File: src/rtl/apple_manager.sv
// Apple placement and scoring for the snake game: requests candidates, rejects
// occupied or head cells, tracks eats with a saturating BCD score.
module apple_manager #(
    parameter int unsigned MAX_RETRY = 32,
    parameter int unsigned SCORE_MAX = 99
) (
    input  logic                 clk,
    input  logic                 reset,
    input  logic                 start,
    input  logic                 tick,
    input  logic [3:0]           head_x,
    input  logic [3:0]           head_y,
    input  logic [15:0][15:0]    GrnPixels,
    input  logic [3:0]           cand_x,
    input  logic [3:0]           cand_y,
    input  logic                 cand_valid,
    output logic                 req,
    output logic [3:0]           apple_x,
    output logic [3:0]           apple_y,
    output logic                 apple_valid,
    output logic [15:0][15:0]    RedPixels,
    output logic                 grow,
    output logic [7:0]           score,
    output logic                 board_full
);

    localparam logic [2:0] IDLE   = 3'd0;
    localparam logic [2:0] REQ    = 3'd1;
    localparam logic [2:0] WAIT   = 3'd2;
    localparam logic [2:0] PLACED = 3'd3;
    localparam logic [2:0] FULL   = 3'd4;

    localparam int unsigned RW = $clog2(MAX_RETRY) + 1;
    localparam logic [RW-1:0] RETRY_LAST = RW'(MAX_RETRY - 1);

    // Saturation point held in the same BCD encoding as the score register.
    localparam logic [7:0] SCORE_SAT = {4'(SCORE_MAX / 10), 4'(SCORE_MAX % 10)};

    logic [2:0]    state_q, state_d;
    logic [RW-1:0] retry_q, retry_d;
    logic [7:0]    score_d;
    logic [3:0]    apple_x_d, apple_y_d;
    logic          grow_d;

    logic cand_free;
    logic cand_on_head;
    logic accept;
    logic eat;

    function automatic logic [7:0] bcd_inc(input logic [7:0] s);
        logic [7:0] r;
        if (s >= SCORE_SAT) begin
            r = s;
        end else if (s[3:0] == 4'd9) begin
            r = {s[7:4] + 4'd1, 4'd0};
        end else begin
            r = {s[7:4], s[3:0] + 4'd1};
        end
        return r;
    endfunction

    always_comb begin
        cand_free    = ~GrnPixels[cand_x][cand_y];
        cand_on_head = (cand_x == head_x) && (cand_y == head_y);
        accept       = cand_valid && cand_free && !cand_on_head;
        eat          = tick && (head_x == apple_x) && (head_y == apple_y);
    end

    always_comb begin
        state_d   = state_q;
        retry_d   = retry_q;
        score_d   = score;
        apple_x_d = apple_x;
        apple_y_d = apple_y;
        grow_d    = 1'b0;

        if (start) begin
            // Restart wins over any concurrent tick, eat or candidate.
            state_d = REQ;
            retry_d = '0;
            score_d = 8'h00;
        end else begin
            case (state_q)
                IDLE: begin
                end
                REQ: begin
                    state_d = WAIT;
                end
                WAIT: begin
                    if (cand_valid) begin
                        if (accept) begin
                            apple_x_d = cand_x;
                            apple_y_d = cand_y;
                            retry_d   = '0;
                            state_d   = PLACED;
                        end else if (retry_q >= RETRY_LAST) begin
                            state_d = FULL;
                        end else begin
                            retry_d = retry_q + 1'b1;
                            state_d = REQ;
                        end
                    end
                end
                PLACED: begin
                    if (eat) begin
                        grow_d  = 1'b1;
                        score_d = bcd_inc(score);
                        state_d = REQ;
                    end
                end
                FULL: begin
                end
                default: begin
                    state_d = IDLE;
                end
            endcase
        end
    end

    always_ff @(posedge clk) begin
        if (!reset) begin
            state_q <= IDLE;
            retry_q <= '0;
            score   <= 8'h00;
            apple_x <= 4'd0;
            apple_y <= 4'd0;
            grow    <= 1'b0;
        end else begin
            state_q <= state_d;
            retry_q <= retry_d;
            score   <= score_d;
            apple_x <= apple_x_d;
            apple_y <= apple_y_d;
            grow    <= grow_d;
        end
    end

    always_comb begin
        req         = (state_q == REQ);
        apple_valid = (state_q == PLACED);
        board_full  = (state_q == FULL);
    end

    always_comb begin
        RedPixels                   = '0;
        RedPixels[apple_x][apple_y] = apple_valid;
    end

endmodule

File: config.mk
export PLATFORM = asap7
export DESIGN_NAME = apple_manager
export DESIGN_NICKNAME = d
export VERILOG_FILES = /design/src/rtl/apple_manager.sv
export SDC_FILE = /design/constraint.sdc
export NUM_CORES = 1
export LEC_CHECK = 0
export BUFFER_PORTS_ARGS = -buffer_cell BUFx2_ASAP7_75t_R
export CORE_ASPECT_RATIO = 1.25
export CORE_MARGIN = 1.5
export CORE_UTILIZATION = 40
export CORNER = TC
export CTS_BUF_LIST = BUFx2_ASAP7_75t_R
export DETAILED_ROUTE_END_ITERATION = 16
export MAX_ROUTING_LAYER = M5
export PLACE_DENSITY = 0.82
export SLEW_MARGIN = 20
export SYNTH_ARGS = -nofsm -noshare
export SYNTH_HDL_FRONTEND = slang
export SYNTH_SLANG_ARGS = --single-unit
export TNS_END_PERCENT = 30
File: constraint.sdc
# times in ps, capacitances in fF
create_clock -name clk -period 395 [get_ports clk]
set_clock_uncertainty 15 [all_clocks]
set_input_delay 19.75 -clock clk [delete_from_list [all_inputs] [get_ports clk]]
set_output_delay 19.75 -clock clk [all_outputs]
set_load 3 [all_outputs]
==> metrics, run 1 <==
outcome finished, violations left; failing checks negative setup slack; top cells by count, synth 326 x AND2x2, 106 x INVx1, 92 x OA211x2; worst path arrival time 366 ps; Detail Placement HPWL 3.830 mm; row cnt 63; via count of the routed design 11250; area of the die 344.5 sq um; RSZ-0062 raised after global routing true; IO buf count 552; Synth top area share 0.2951; Seq/Total Area, Yosys 0.07844; Final Core Density 0.5926; Tcrit/Tclk final 1.014; Max Clk Rate roughly 2.5 GHz; Clock Sinks 26; most frequent cell after synthesis AND2x2; storage element area 7.582 sq um; cell count after synthesis around 1000; gr usage total 0.1871; diode count 0; Clk pin slew, worst setup/hold paths 45 ps; core area 236.1 sq um; vias per inst 6.714; worst slew pin tran 152.1 ps; FF+latch count, synth 26; Power Dens Cells 2150 mW/mm^2; # IOs 553; Yosys top cell by area AND2x2; wire length per cell roughly 2.6 um; cell area after synthesis 96.65 sq um; Multi-input gate area 77.29 sq um; vias in the first global route 10700; max cap viols 0; # fillers ~1300; dominant cells by area after synthesis AND2x2 30%, OA211x2 11%, DFFHQNx1 7.8%, NAND2x1 7.7%, BUFx2 5.6%; detailed-route DRC error count 0; Period minus WS final between 400 and 500 ps; critical path required time 360 ps; Area Growth Syn to Fin 44.73%; CTS max path bufs 2; CTS buffer count 3; Syn Nets 1303; Setup Crit Path Kind reg -> out; Slew HR 0.5246; largest net degree at the start of global routing 34; final wirelength 4.371 mm; share of layout cells above drive strength 1 0.7045; TritonCTS clock tree done; fin. max-slew vios 0; setup ws final -5.367 ps; Final Hold Vio Count 0; Placer Congestion between 0.6 and 0.7; crit path capture type primary output; Die Ht between 20 and 25 um; drt pass-1 iters 4; Async SR Flop Fraction 0; GRT overflow 0; final setup vio count 22; CTS root buf BUFx2; leak pwr 153.6 nW; Worst Path Max Fanout 16; Syn Area/Cell between 0.09 and 0.1 sq um; Yosys Warn Count 1; nets 1828; Hold Worst Slack 3.304 ps; Initial Utilization 0.4094; Distinct cells, synth 32; Worst setup SP type register; initial DRC count 240; die width about 17 um; ys flop type DFFHQNx1; first-pass GRT wire length 6.183 mm; VDD IR max 1.240 mV; Clock Latency Late Sink 53 ps; Routed Antenna Nets 0; worst hold path type in -> reg; H-tree depth 1
[timing repair]
action	CTS	global route
pin swaps	1	1
hold endpoints to repair	9	0
gates resized for setup	4	0
hold buffers	4	0
endpoints found under the setup margin	66	258
setup buffers	0	1
[where the power goes]
group | switching (mW) | total [mW] | internal [mW]
registers | 0.000341 | 0.0780 | 0.0777
clock network | 0.0249 | 0.0339 | 0.00903
logic | 0.0792 | 0.189 | 0.109
[cell type report]
type,instances,area share
Clock buffer,3,0.001563
Clock inverter,1,0.0005212
Inverter,107,0.03367
Multi-Input combinational cell,803,0.5525
Sequential cell,26,0.05420
Tap cell,126,0.02627
Timing Repair Buffer,610,0.3312
[cell usage in the layout, fill, tap and decap left out, drive strengths merged]
cell | netlist | final
AND2 | 326 | 326
AND3 | 42 | 42
AND4 | 13 | 13
AO21 | 61 | 61
AO211 | 1 | 1
AO22 | 9 | 9
AO221 | 6 | 6
AO32 | 2 | 2
AO33 | 2 | 2
AOI21 | 6 | 6
AOI211 | 2 | 2
AOI22 | 5 | 5
AOI221 | 4 | 4
BUF | 90 | 613
DFFHQN | 26 | 26
INV | 107 | 108
NAND2 | 85 | 85
NOR2 | 29 | 29
OA21 | 10 | 10
OA211 | 92 | 92
OA22 | 1 | 1
OA31 | 1 | 1
OAI21 | 1 | 1
OR2 | 22 | 22
OR3 | 52 | 52
OR4 | 11 | 11
OR5 | 5 | 5
XNOR2 | 15 | 15
[path summary, 6_finish.rpt]
path,start,to,slack [ps],cells after the start
setup / recovery,state_q[2]$_SDFFE_PP0P_,RedPixels[249],-5,6
hold / removal,reset,state_q[0]$_SDFFE_PN0P_,3,3
setup reg to reg,apple_y[1]$_SDFFE_PN0P_,score[6]$_SDFFE_PP0P_,-4,9
hold reg to reg,retry_q[4]$_SDFFE_PP0P_,retry_q[4]$_SDFFE_PP0P_,44,1
[metal layers]
metal / vias to the layer above / share of wire / GRT usage / routed length [um]
M5: 0 / 0.060 / 0.04507 / 261
M3: 989 / 0.46 / 0.2979 / 2019
M6: 0 / 0 / - / 0
M1: 4429 / - / - / -
M2: 5642 / 0.32 / 0.2736 / 1394
M7: - / 0 / - / 0
M4: 193 / 0.16 / 0.08397 / 695
[flip-flops by register name (all words and copies together), names as in the netlist]
name / cells
retry_q: 6
apple_y: 4
state_q: 3
apple_x: 4
score: 8
grow: 1
[stage by stage]
| step | setup slack, ps | TNS, ps | total power, mW | cell area [sq um] | std cells |
|---|---|---|---|---|---|
| 2_1_floorplan | -7.719 | -32.90 | 0.2013 | 97.57 | 1026 |
| 3_3_place_gp | -31.96 | -380.5 | 0.2672 | 139.2 | 1667 |
| 3_5_place_dp | -35.76 | -450.4 | 0.2687 | 139.2 | 1667 |
| 4_1_cts | -3.703 | -4.073 | 0.2997 | 139.8 | 1675 |
| 5_1_grt | -14.12 | -1579 | 0.3094 | 139.9 | 1676 |
| 6_report | -5.367 | -28.96 | 0.3008 | 139.9 | 1676 |
[worst max-delay path: stages (launching register included)]
cell and delay, ps:
DFFHQNx1 63, INVx1 17, OR3x1 48, OR3x1 50, NOR2x1 67, AND2x2 39
BUFx2 24
[logic make-up (layout without fill, tap and decap cells)]
| group | count (synthesis) | in the layout | share of synthesized area |
|---|---|---|---|
| AO/OA/AOI/OAI | 203 | 203 | 0.2377 |
| XOR/XNOR | 15 | 15 | 0.02489 |
| flip-flops | 26 | 26 | 0.07844 |
| buffers and inverters | 197 | 721 | 0.1243 |
| AND/OR/NAND/NOR | 585 | 585 | 0.5346 |
Power figures use the tool's default switching activity.
==> inputs of run 2 (changes only) <==
==> constraint.sdc (replaced) <==
# times in ps, capacitances in fF
create_clock -name clk -period 395 [get_ports clk]
set_clock_uncertainty 15 [all_clocks]
set_input_delay 39.5 -clock clk [delete_from_list [all_inputs] [get_ports clk]]
set_output_delay 39.5 -clock clk [all_outputs]
set_load 3 [all_outputs]
==> run 2 against run 1 <==
Net effect: the flow still finishes with violations (negative setup slack); first-iteration DRC count up 0.83%; register-to-register slack improved by 3 ps; final cell count is 0.72% higher; combinational power hardly changed; clock power is 1% lower; largest power group unchanged; wire length fell by 0.66%; power grew 0.47%; final area up 2.1%; sequential share of layout area fell by 0.11 points.
==> metrics, run 2 (synthesized netlist as in run 1, its figures left out) <==
commonest cells after routing, fill and taps aside 555 x BUFx2, 325 x AND2x2, 103 x INVx1, 92 x OA211x2, 84 x NAND2x1; Cell Count, Final, Fillers Out 1688 (+0.72%); drt pass-1 iters 4 (unchanged); row cnt 63 (unchanged); M4 GRT Util 0.07530 (-0.008671); Slew HR 0.5353 (+0.01066); detailed-route DRC error count 0 (unchanged); Placer Congestion 0.7015 (+1.1%); Regs by FF count score: 8 flops, retry_q: 6 flops; crit-path cells BUFx4 > BUFx24 > OR2x2 > OA211x2 > OR4x1 > AO33x2 > OA31x2 > AOI21x1 > AND4x1 > BUFx6f > NOR2x1 > AOI211x1; Worst Hold End state_q[0]$_SDFFE_PN0P_; # fillers 1379 (+3.5%); Final Hold Vio Count 0 (unchanged); Hold Path Depth 3 (unchanged); CTS root buf BUFx2; Largest register FFs 8 (unchanged); Worst Path Buf+Inv 3 (+1); Area Growth Syn to Fin 47.71%; leak pwr 159.1 nW (+3.6%); # IOs 553 (unchanged); worst r2r dst score[6]$_SDFFE_PP0P_; setup ws final -10.07 ps (-4.704 ps); share of layout cells above drive strength 1 0.7190 (+0.01443); vias per inst 6.799 (+1.3%); cell area after layout 142.8 sq um (+2.1%); core area 236.1 sq um (unchanged); via count of the routed design 11480 (+2.0%); GRT overflow 0 (unchanged); Die Ht 20.38 um (unchanged); Routed Antenna Nets 0 (unchanged); worst path arrival time 426 ps (+60 ps); VDD IR max 1.221 mV (-1.5%); largest stage delay on the critical path 44 ps (-23 ps); r2r startpoint apple_y[1]$_SDFFE_PN0P_; Power Dens Cells 2116 mW/mm^2 (-1.6%); worst hold path type in -> reg; R2R Setup Slk -0.8 ps (+3 ps); first-pass GRT wire length 6.158 mm (-0.40%); Detail Placement HPWL 3.787 mm (-1.1%); global route hottest layer M3; Clock Latency Late Sink 52 ps (about the same); final wirelength 4.342 mm (-0.66%); Top reg by flops score; most common library cell in the layout ignoring fill and taps BUFx2; CTS buffer count 3 (unchanged); Max Clk Rate 2.469 GHz (-1.2%); post-placement cell area 139.6 sq um (+0.29%); H-tree depth 1 (unchanged); IO buf count 552 (unchanged); hold_sp start; Worst setup SP type primary input; worst slew pin tran 148.7 ps (-3.410 ps); storage element area 7.582 sq um (unchanged); GRT M2 Usage 0.2595 (-0.01409); diode count 0 (unchanged); die width 16.90 um (unchanged); TNS Setup -89.35 ps (-60.39 ps); wire length per cell 2.572 um (-1.4%); RSZ-0062 raised after global routing true; fin. max-slew vios 0 (unchanged); initial DRC count 242 (+0.83%); vias in the first global route 10840 (+1.3%); placed insts 1671 (+0.24%); area of the die 344.5 sq um (unchanged); max cap viols 0 (unchanged); Period minus WS final 405.1 ps (+4.704 ps); Tcrit/Tclk final 1.025 (+0.01191); outcome finished, violations left; critical path required time 416 ps (+56 ps); CP top delay family compound AO/OA/AOI/OAI gates; failing checks negative setup slack; nets 1840 (+0.66%); CTS max path bufs 2 (unchanged); CP max-delay cell AO33x2; Clk pin slew, worst setup/hold paths 46 ps (about the same); largest net degree at the start of global routing 67 (+97%); Setup Crit Path Kind in -> reg; crit path capture type register; final setup vio count 14 (-36%); Clock Sinks 26 (unchanged); TritonCTS clock tree done; Worst Path Max Fanout 66 (+50); gr usage total 0.1847 (-0.002434); Initial Utilization 0.4094 (unchanged); M3 global-route usage 0.3089 (+0.01092); Register-to-Register Path Depth 9 (unchanged); Multi-input gate area 78.53 sq um (+1.6%)
-- run 2: cell types whose count changed in the layout (fill, tap and decap cells not counted), moves of 2 or more --
| cell | before | now |
|---|---|---|
| AND3x4 | 0 | 3 |
| INVx1 | 105 | 103 |
| BUFx24 | 0 | 2 |
| BUFx2 | 558 | 555 |
| AND3x1 | 38 | 34 |
| OR3x1 | 52 | 48 |
| NOR2x1 | 28 | 19 |
| NOR2x2 | 1 | 12 |
| OR3x2 | 0 | 4 |
| BUFx3 | 37 | 49 |
| INVx2 | 2 | 4 |
-- run 2: worst max-delay path by stage --
| stage | slack [ps] | startpoint | to | cells past startpoint |
|---|---|---|---|---|
| 2_1_floorplan | -27 | cand_x[0] | apple_x[3]$_SDFFE_PN0P_ | 15 |
| 3_3_place_gp | -48 | cand_x[0] | apple_x[3]$_SDFFE_PN0P_ | 14 |
| 3_5_place_dp | -52 | cand_x[0] | apple_x[3]$_SDFFE_PN0P_ | 14 |
| 4_1_cts | -14 | state_q[2]$_SDFFE_PP0P_ | RedPixels[254] | 6 |
| 5_1_grt | -8 | apple_y[1]$_SDFFE_PN0P_ | score[6]$_SDFFE_PP0P_ | 9 |
| 6_report | -10 | cand_x[0] | apple_y[2]$_SDFFE_PN0P_ | 12 |
-- run 2: through the flow --
step / utilization / hold slack, ps / total power [mW] / setup WS, ps
final: 0.6048 / 10.08 / 0.3022 / -10.07
after floorplan: - / 41.34 / 0.2013 / -27.47
after CTS: 0.5936 / 8.772 / 0.3012 / -13.85
after global routing: 0.6048 / 8.977 / 0.3119 / -7.735
after detailed placement: 0.5912 / 43.78 / 0.2701 / -52.23
after global placement: 0.5912 / 42.93 / 0.2686 / -48.26
-- run 2: power breakdown --
part | switching (mW) | internal [mW] | total, mW | leakage, nW
Clock | 0.0245 | 0.00903 | 0.0335 | 0.281
Sequential | 0.000350 | 0.0777 | 0.0781 | 5.70
Combinational | 0.0798 | 0.111 | 0.191 | 153
-- run 2: metal layers --
metal  vias to the layer above  wire length, um
M7                           -                0
M4                         228              648
M1                        4455                -
M2                        5747             1340
M6                           0                0
M3                        1047             2087
M5                           0              264
-- run 2: cell type report --
class                           count  share of cell area
Multi-Input combinational cell    805              0.5500
Timing Repair Buffer              620              0.3359
Sequential cell                    26             0.05310
Tap cell                          126             0.02574
Clock inverter                      1           0.0005106
Clock buffer                        3            0.001532
Inverter                          107             0.03319
-- run 2: timing repair --
item                                    4_1_cts  5_1_grt
resized for setup                             7       26
pin swaps                                     2       12
hold buffers                                  1        0
gates cloned                                  0        2
setup buffers                                 1        9
endpoints found under the setup margin      258      266
endpoints found under the hold margin         1        0
-- run 2: worst reg2reg max path: cells and delay by family, from the launching register on --
family                 cells  stage delay (ps)
XOR/XNOR                   1               32
buffers and inverters      1               32
AND/OR/NAND/NOR            7              241
flip-flops                 1               66
==> inputs of run 3 (changes only) <==
Settings changed: CORE_UTILIZATION 40 to 38, PLACE_DENSITY 0.82 to 0.78.
==> run 3 against run 2 <==
Net effect: die area is 4.4% higher; critical path depth is 6 lower; largest cell class unchanged; register-to-register slack better by 10 ps; the flow now finishes without violations.
==> metrics, run 3 (synthesized netlist as in run 1, its figures left out) <==
Worst Path Buf+Inv 2 (-1); M4 GRT Util 0.08253 (+0.007226); Detail Placement HPWL 3.740 mm (-1.2%); share of layout cells above drive strength 1 0.7234 (+0.004400); nets 1854 (+0.76%); IO buf count 552 (unchanged); Max Clk Rate 2.535 GHz (+2.7%); placed insts 1679 (+0.48%); Regs by FF count score: 8 flops, retry_q: 6 flops; die width 17.26 um (+2.1%); CP max-delay cell DFFHQNx1; GRT overflow 0 (unchanged); TritonCTS clock tree done; vias per inst 6.699 (-1.5%); crit-path cells INVx2 > OR3x2 > OR3x2 > NOR2x1 > AND2x2 > BUFx2; worst hold path type in -> reg; Tcrit/Tclk final 0.9988 (-0.02674); cell area after layout 145.4 sq um (+1.8%); largest stage delay on the critical path 66 ps (+22 ps); Largest register FFs 8 (unchanged); Worst path most repeated cell OR3x2; most common library cell in the layout ignoring fill and taps BUFx2; Period minus WS final 394.5 ps (-10.56 ps); Routed Antenna Nets 0 (unchanged); post-placement cell area 139.9 sq um (+0.21%); via count of the routed design 11430 (-0.42%); first-pass GRT wire length 6.144 mm (-0.23%); Clk pin slew, worst setup/hold paths 47 ps (about the same); Initial Utilization 0.3878 (-0.02165); vias in the first global route 10580 (-2.4%); Die Ht 20.83 um (+2.2%); dpl ws -56.84 ps (-4.607 ps); CTS root buf BUFx2; Clock Latency Late Sink 54 ps (+2 ps); wire length per cell 2.586 um (+0.52%); max cap viols 0 (unchanged); worst slew pin tran 125.6 ps (-23.07 ps); Worst Path Max Fanout 8 (-88%); CTS max path bufs 2 (unchanged); CP top delay family simple AND/OR/NAND/NOR gates; Clock Sinks 26 (unchanged); total power 0.3028 mW (+0.22%); H-tree depth 1 (unchanged); Final Core Density 0.5833 (-0.02145); drt pass-1 iters 4 (unchanged); core area 249.2 sq um (+5.6%); row cnt 65 (+3.2%); Worst setup SP type register; largest net degree at the start of global routing 34 (-49%); Power Dens Cells 2083 mW/mm^2 (-1.6%); final wirelength 4.411 mm (+1.6%); RSZ-0062 raised after global routing true; Final Hold Vio Count 0 (unchanged); Top reg by flops score; Setup Crit Path Kind reg -> out; outcome complete, no violations; Area Growth Syn to Fin 50.43%; commonest cells after routing, fill and taps aside 535 x BUFx2, 325 x AND2x2, 102 x INVx1, 92 x OA211x2, 82 x NAND2x1; leak pwr 164.5 nW (+3.4%); Slew HR 0.6074 (+0.07210); final setup vio count 0 (-14); crit path capture type primary output; setup ws final 0.4920 ps (+10.56 ps); VDD IR max 1.253 mV (+2.6%); M3 global-route usage 0.2732 (-0.03565); area of the die 359.6 sq um (+4.4%); CTS buffer count 3 (unchanged); Cell Count, Final, Fillers Out 1706 (+1.1%); critical path required time 341 ps (-75 ps); detailed-route DRC error count 0 (unchanged); GRT M2 Usage 0.2516 (-0.007878); worst path arrival time 340 ps (-86 ps); gr usage total 0.1756 (-0.009100); Placer Congestion 0.7049 (+0.48%); diode count 0 (unchanged); initial DRC count 194 (-20%); global route hottest layer M3; # IOs 553 (unchanged); fin. max-slew vios 0 (unchanged)
==> run 3: layout make-up <==
cell class,count,area [sq um]
Sequential cell,26,7.582
Inverter,107,4.753
Clock buffer,3,0.2187
Timing Repair Buffer,629,49.27
Tap cell,130,3.791
Fill cell,1476,103.9
Clock inverter,1,0.07290
Multi-Input combinational cell,810,79.71
==> run 3: worst paths after layout <==
check | startpoint | endpoint | slack (ps) | cells past startpoint
min | start | state_q[0]$_SDFFE_PN0P_ | 5 | 3
max reg2reg | apple_y[1]$_SDFFE_PN0P_ | score[6]$_SDFFE_PP0P_ | 9 | 9
min reg2reg | retry_q[4]$_SDFFE_PP0P_ | retry_q[4]$_SDFFE_PP0P_ | 43 | 1
max | state_q[2]$_SDFFE_PP0P_ | RedPixels[180] | 0.5 | 6
==> run 3: layer usage <==
| layer | up-vias | part of all wire | wire, um |
|---|---|---|---|
| M7 | - | 0 | 0 |
| M6 | 0 | 0 | 0 |
| M5 | 0 | 0.068 | 302 |
| M4 | 216 | 0.16 | 685 |
| M3 | 1036 | 0.46 | 2039 |
| M2 | 5686 | 0.31 | 1383 |
| M1 | 4491 | - | - |
==> run 3: worst min-delay path, cell delays in order <==
cell	delay [ps]
BUFx2	16
AO21x1	18
AO22x1	21
==> run 3: repair_timing <==
action,4_1_cts,5_1_grt
hold buffers,1,0
setup buffers,0,15
resized for setup,13,58
pin swaps,3,25
endpoints found under the setup margin,257,258
gates cloned,1,6
hold endpoints to repair,1,0
==> run 3: stage by stage <==
step           TNS [ps]  hold WS (ps)
6_report              0         5.421
2_1_floorplan    -228.4         41.34
3_5_place_dp     -760.6         44.15
3_3_place_gp     -718.7         43.47
4_1_cts           -1948         4.705
5_1_grt          -229.6         3.205
==> run 3: report_power, final <==
group | internal [mW] | total [mW] | switching [mW]
registers | 0.0777 | 0.0780 | 0.000348
clock network | 0.00902 | 0.0343 | 0.0253
logic | 0.111 | 0.190 | 0.0793
